## src/rtl/bf_f_sequencer.sv

```systemverilog
// -----------------------------------------------------------------------------
// bf_f_sequencer
//   Computes the Blowfish F-function F(x) = ((S1[a]+S2[b]) ^ S3[c]) + S4[d]
//   for x = {a,b,c,d}. One shared S-box lookup port is used for all four
//   lookups, which are issued one after another while the result is
//   accumulated. The result is returned over a valid/ready handshake.
//
// Parameters
//   SBOX_REG  0: sbox_data is valid in the same cycle as sbox_sel/sbox_idx
//             1: sbox_data is valid one cycle later (registered ROM)
//   CNT_W     width of the completed-operation counter
//
// Ports
//   wb_clk_i   in   clock, rising edge
//   wb_rst_i   in   asynchronous, active-high reset
//   in_valid   in   x_in valid
//   in_ready   out  block can accept x_in (IDLE only)
//   x_in       in   F-function input {a,b,c,d}
//   out_valid  out  f_out valid (DONE only)
//   out_ready  in   consumer accepts f_out
//   f_out      out  F(x) result
//   sbox_sel   out  S-box select: 0=S1, 1=S2, 2=S3, 3=S4
//   sbox_idx   out  S-box index
//   sbox_data  in   S-box lookup result
//   busy       out  high in every state except IDLE
//   done_cnt   out  completed handshakes, wraps modulo 2^CNT_W
// -----------------------------------------------------------------------------
module bf_f_sequencer #(
    parameter int SBOX_REG = 0,
    parameter int CNT_W    = 16
) (
    input  logic             wb_clk_i,
    input  logic             wb_rst_i,
    input  logic             in_valid,
    output logic             in_ready,
    input  logic [31:0]      x_in,
    output logic             out_valid,
    input  logic             out_ready,
    output logic [31:0]      f_out,
    output logic [1:0]       sbox_sel,
    output logic [7:0]       sbox_idx,
    input  logic [31:0]      sbox_data,
    output logic             busy,
    output logic [CNT_W-1:0] done_cnt
);

    localparam logic [2:0] ST_IDLE = 3'd0;
    localparam logic [2:0] ST_LK_A = 3'd1;
    localparam logic [2:0] ST_LK_B = 3'd2;
    localparam logic [2:0] ST_LK_C = 3'd3;
    localparam logic [2:0] ST_LK_D = 3'd4;
    localparam logic [2:0] ST_DONE = 3'd5;

    logic [2:0]       state_q,     state_d;
    logic             phase_q,     phase_d;
    logic [31:0]      x_reg_q,     x_reg_d;
    logic [31:0]      acc_q,       acc_d;
    logic [31:0]      f_out_q,     f_out_d;
    logic [1:0]       sbox_sel_q,  sbox_sel_d;
    logic [7:0]       sbox_idx_q,  sbox_idx_d;
    logic             in_ready_q,  in_ready_d;
    logic             out_valid_q, out_valid_d;
    logic             busy_q,      busy_d;
    logic [CNT_W-1:0] done_cnt_q,  done_cnt_d;
    logic             capture_s;

    // With a registered ROM the data for an issued address arrives in the
    // second cycle of a lookup state; phase_q marks that capture cycle.
    assign capture_s = (SBOX_REG == 0) ? 1'b1 : phase_q;

    // Next-state logic. sbox_sel/sbox_idx are loaded on entry to each lookup
    // state so the registered outputs are valid for the whole state.
    always_comb begin
        state_d     = state_q;
        phase_d     = 1'b0;
        x_reg_d     = x_reg_q;
        acc_d       = acc_q;
        f_out_d     = f_out_q;
        sbox_sel_d  = sbox_sel_q;
        sbox_idx_d  = sbox_idx_q;
        in_ready_d  = in_ready_q;
        out_valid_d = out_valid_q;
        busy_d      = busy_q;
        done_cnt_d  = done_cnt_q;
        case (state_q)
            ST_IDLE: begin
                if (in_valid) begin
                    x_reg_d    = x_in;
                    sbox_sel_d = 2'd0;
                    sbox_idx_d = x_in[31:24];
                    in_ready_d = 1'b0;
                    busy_d     = 1'b1;
                    state_d    = ST_LK_A;
                end else begin
                    state_d = ST_IDLE;
                end
            end
            ST_LK_A: begin
                if (capture_s) begin
                    acc_d      = sbox_data;
                    sbox_sel_d = 2'd1;
                    sbox_idx_d = x_reg_q[23:16];
                    state_d    = ST_LK_B;
                end else begin
                    phase_d = 1'b1;
                end
            end
            ST_LK_B: begin
                if (capture_s) begin
                    acc_d      = acc_q + sbox_data;
                    sbox_sel_d = 2'd2;
                    sbox_idx_d = x_reg_q[15:8];
                    state_d    = ST_LK_C;
                end else begin
                    phase_d = 1'b1;
                end
            end
            ST_LK_C: begin
                if (capture_s) begin
                    acc_d      = acc_q ^ sbox_data;
                    sbox_sel_d = 2'd3;
                    sbox_idx_d = x_reg_q[7:0];
                    state_d    = ST_LK_D;
                end else begin
                    phase_d = 1'b1;
                end
            end
            ST_LK_D: begin
                if (capture_s) begin
                    f_out_d     = acc_q + sbox_data;
                    out_valid_d = 1'b1;
                    state_d     = ST_DONE;
                end else begin
                    phase_d = 1'b1;
                end
            end
            ST_DONE: begin
                if (out_ready) begin
                    out_valid_d = 1'b0;
                    in_ready_d  = 1'b1;
                    busy_d      = 1'b0;
                    done_cnt_d  = done_cnt_q + {{(CNT_W-1){1'b0}}, 1'b1};
                    state_d     = ST_IDLE;
                end else begin
                    state_d = ST_DONE;
                end
            end
            default: begin
                out_valid_d = 1'b0;
                in_ready_d  = 1'b1;
                busy_d      = 1'b0;
                state_d     = ST_IDLE;
            end
        endcase
    end

    // State and output registers with asynchronous reset.
    always_ff @(posedge wb_clk_i or posedge wb_rst_i) begin
        if (wb_rst_i) begin
            state_q     <= ST_IDLE;
            phase_q     <= 1'b0;
            x_reg_q     <= 32'h0000_0000;
            acc_q       <= 32'h0000_0000;
            f_out_q     <= 32'h0000_0000;
            sbox_sel_q  <= 2'd0;
            sbox_idx_q  <= 8'h00;
            in_ready_q  <= 1'b1;
            out_valid_q <= 1'b0;
            busy_q      <= 1'b0;
            done_cnt_q  <= {CNT_W{1'b0}};
        end else begin
            state_q     <= state_d;
            phase_q     <= phase_d;
            x_reg_q     <= x_reg_d;
            acc_q       <= acc_d;
            f_out_q     <= f_out_d;
            sbox_sel_q  <= sbox_sel_d;
            sbox_idx_q  <= sbox_idx_d;
            in_ready_q  <= in_ready_d;
            out_valid_q <= out_valid_d;
            busy_q      <= busy_d;
            done_cnt_q  <= done_cnt_d;
        end
    end

    assign in_ready  = in_ready_q;
    assign out_valid = out_valid_q;
    assign f_out     = f_out_q;
    assign sbox_sel  = sbox_sel_q;
    assign sbox_idx  = sbox_idx_q;
    assign busy      = busy_q;
    assign done_cnt  = done_cnt_q;

endmodule

```

## config.mk

```make
export PLATFORM = asap7
export DESIGN_NAME = bf_f_sequencer
export DESIGN_NICKNAME = d
export VERILOG_FILES = /design/src/rtl/bf_f_sequencer.sv
export SDC_FILE = /design/constraint.sdc
export NUM_CORES = 1
export LEC_CHECK = 0
export BUFFER_PORTS_ARGS = -buffer_cell BUFx2_ASAP7_75t_R
export CORE_UTILIZATION = 25
export CORNER = BC
export DETAILED_ROUTE_END_ITERATION = 7
export SLEW_MARGIN = 20
export SYNTH_ARGS = -nofsm -noshare
export SYNTH_HDL_FRONTEND = slang
export SYNTH_SLANG_ARGS = --single-unit
export TNS_END_PERCENT = 10
```

## constraint.sdc

```tcl
# times in ps, capacitances in fF
create_clock -name wb_clk_i -period 460 [get_ports wb_clk_i]
set_input_delay 69 -clock wb_clk_i [delete_from_list [all_inputs] [get_ports wb_clk_i]]
set_output_delay 69 -clock wb_clk_i [all_outputs]
set_load 5 [all_outputs]
```

==> impl_metrics.yaml <==
run_status:
  status: "completed"
floorplanning:
  core_sq_um: 507
  start_util_pct: 25.4
  die_x_um: 24.7
  io_pins: 129
  die_height_um: 24.7
  dieArea_sq_um: 610
  rows: 83
placement:
  numPortBuffers: 128
  hpwl_um: 2480
  place.gp.congestion: 0.551
  place_area_sq_um: 146
detailed_routing:
  avgViaCountPerCell: 7.10
  drt-m2-wl_um: 1350
  totalWireLength_um: 3350
  drc: 0
  wl_m4_um: 283
  drt-pass1-iter-count: 4
  route.m3.wl_um: 1570
  drt-initial-drc-count: 137
  final_antenna_net_count: 0
  avgRoutedWirePerCell_um: 2.43
  vias: 9796
synth:
  ys_warn_count: 1
  syn_inst: 977
  netlist-cell-type-count: 41
  synth_top_area_share_pct: 35.3
  yosys.area_share.simple_pct: 19.0
  ys_seq_area_share_pct: 35.3
  synth_top_area_cell: "DFFASRHQNx1"
  netlist_area_sq_um: 129
  synth-xor-area-share_pct: 8.98
  netlist_top_cells_area: "DFFASRHQNx1 35%, XNOR2x2 7.2%, AND2x2 6.7%, AO21x1 6.0%, INVx1 4.6%"
  ys_ff_latch: 120
  syn_area_per_cell_sq_um: 0.132
  synth-compound-area-share_pct: 26.6
  synth_comb_area_leader: "compound AO/OA/AOI/OAI gates"
  synthAdderAreaFrac_pct: 2.40
worst_setup_path:
  crit_chain: "INVx4 > NAND2x2 > OR4x1 > OR3x1 > OR4x1 > OR4x1 > OR5x1 > OR3x1 > AND2x2"
  crit_fanout: 43
  r2r-end: "done_cnt[14]"
  critPathCapture: "done_cnt[14]"
  ff2ff_setup_slack_ps: 115
  required_ps: 516
  timing.rr.start: "state_q[0]"
  slowest_stage: "DFFASRHQNx1"
  critPathTopFamily: "simple AND/OR/NAND/NOR gates"
  crit_path_end_kind: "flip-flop"
  arrival_ps: 400
  path_class: "reg -> reg"
  reg2reg_depth: 9
  critPathLaunch: "state_q[0]"
  path_depth: 9
  setup.worst_path.start_class: "flip-flop"
  cp_slowest_stage_delay_ps: 50
  critical_path_buf_inv_count: 1
  cp_common_cell: "OR4x1"
sta:
  post-route-period-util_pct: 74.9
  setup_tns_ps: 0
  clock_skew_ps: 7.85
  max-slew-margin-rel_pct: 51.6
  rsz0062_at_grt: "no"
  setup_viol: 0
  slew_violations: 0
  final-hold-violation-count: 0
  fin_crit_ps: 345
  clock.fmax_mhz: 2900
  tightest_slew_ps: 155
cts:
  clkSlewWorstSetupHoldPaths_ps: 10
  cts_tree: "built"
  htreeDepth: 4
  root_buffer: "BUFx8"
  clk_latency_ps: 63
  clockBufferDepth: 2
  cts-buffers-inserted: 17
  cts_setup_buffers: 0
  cts_resized: 0
  cts_sinks: 120
  ctsHoldBuffers: 0
power:
  powerDensity_nw_per_um2: 23100
  vdd_drop_max_uv: 5240
  p_total_mw: 3.55
  power.leakage_nw: 83.6
layout:
  antennaDiodeCount: 0
  fin_nets: 1270
  layout_common_cells: "135 x INVx1, 129 x BUFx2, 120 x DFFASRHQNx1, 120 x TIEHIx1, 98 x AND2x2"
  final_common_cell: "INVx1"
  utilization_pct: 30.4
  drive_gt1_share_pct: 39.6
  final_cell_area_sq_um: 154
  synthToLayoutAreaGrowth_pct: 19.7
global_route:
  grt_pass1_wl_um: 5050
  grt.overflow.total: 0
  grt_pass1_vias: 9005
  grt_max_degree: 58
  grt.total_usage_pct: 6.63
run:
  drv_cap: 0
worst_hold_path:
  min_path_type: "in -> async"
==> area by class of cell <==
class | count | area, sq um
Clock buffer | 18 | 5.38
Timing Repair Buffer | 137 | 10.6
Clock inverter | 14 | 3.02
Sequential cell | 120 | 45.5
Inverter | 138 | 6.12
Multi-Input combinational cell | 667 | 73.3
Tap cell | 166 | 4.84
Fill cell | 2339 | 353
Tie cell | 120 | 5.25
==> registers in the layout, indices dropped and copies added, names as in the netlist <==
| name | flops |
|---|---|
| sbox_idx | 8 |
| in_ready | 1 |
| state_q | 3 |
| x_reg_q | 24 |
| busy | 1 |
| done_cnt | 16 |
| acc_q | 32 |
| f_out | 32 |
| out_valid | 1 |
| sbox_sel | 2 |
==> worst register-to-register path: stages, from the launching register on <==
cell and delay, ps:
DFFASRHQNx1 50, INVx4 36, NAND2x2 17, OR4x1 36, OR3x1 33, OR4x1 39
OR4x1 38, OR5x1 44, OR3x1 29, AND2x2 18
==> kinds of logic (layout without fill, tap and decap cells) <==
logic type               after synthesis  in the layout
AO/OA/AOI/OAI                        304            304
AND/OR/NAND/NOR                      268            268
buffers and inverters                189            307
flip-flops                           120            120
XOR/XNOR                              72             72
adder cells (fa/ha/maj)               23             23
other                                  1            120
==> worst min path at each step <==
| stage | to | slack [ps] | depth (start not counted) |
|---|---|---|---|
| after detailed placement | sbox_idx[0] | 38 | 1 |
| after floorplan | sbox_idx[0] | 37 | 1 |
| after global placement | sbox_idx[0] | 38 | 1 |
| final | done_cnt[0] | 20 | 2 |
| after global routing | x_reg_q[23] | 18 | 2 |
| after CTS | x_reg_q[23] | 18 | 2 |
==> per-layer routing <==
metal | part of all wire [%] | up-vias | track usage (%)
M3 | 47 | 508 | 12.7
M4 | 8.5 | 87 | 2.33
M1 | - | 3662 | -
M2 | 40 | 5539 | 15.4
M6 | 0 | 0 | 0
M7 | 0 | - | 0
M5 | 4.3 | 0 | 2.22
==> synthesized netlist by cell type (all sizes together) <==
| cell | count |
|---|---|
| AND4 | 15 |
| NOR3 | 6 |
| OA31 | 2 |
| DFFASRHQN | 120 |
| AOI221 | 3 |
| NAND3 | 1 |
| AO22 | 15 |
| OR3 | 13 |
| OA211 | 43 |
| BUF | 51 |
| MAJ | 22 |
| OA22 | 1 |
| NOR2 | 22 |
| AOI21 | 14 |
| AO222 | 5 |
| AO32 | 15 |
| OA21 | 52 |
| AO221 | 16 |
| NAND2 | 59 |
| AO21 | 88 |
| INV | 138 |
| XNOR2 | 59 |
| XOR2 | 13 |
| OR4 | 10 |
| AOI211 | 3 |
| AND3 | 31 |
| TIEHI | 1 |
| AO211 | 3 |
| OAI21 | 42 |
| AOI22 | 2 |
| AND2 | 98 |
| OR5 | 1 |
| OR2 | 11 |
| AND5 | 1 |
| FA | 1 |
==> report_power, final <==
part | internal [mW] | leakage, nW | switching, mW
clock | 0.361 | 6.68 | 0.242
sequential | 0.647 | 14.0 | 0.150
combinational | 1.06 | 63.0 | 1.09
==> per-stage QoR <==
stage / hold slack (ps) / setup WS [ps] / std cells
5_1_grt: 18.4 / 105 / 1380
4_1_cts: 18.2 / 114 / 1380
3_3_place_gp: 38.2 / 121 / 1346
6_report: 19.8 / 115 / 1380
3_5_place_dp: 38.0 / 116 / 1348
2_1_floorplan: 36.9 / 78.3 / 1096
(Power assumes the default switching activity.)
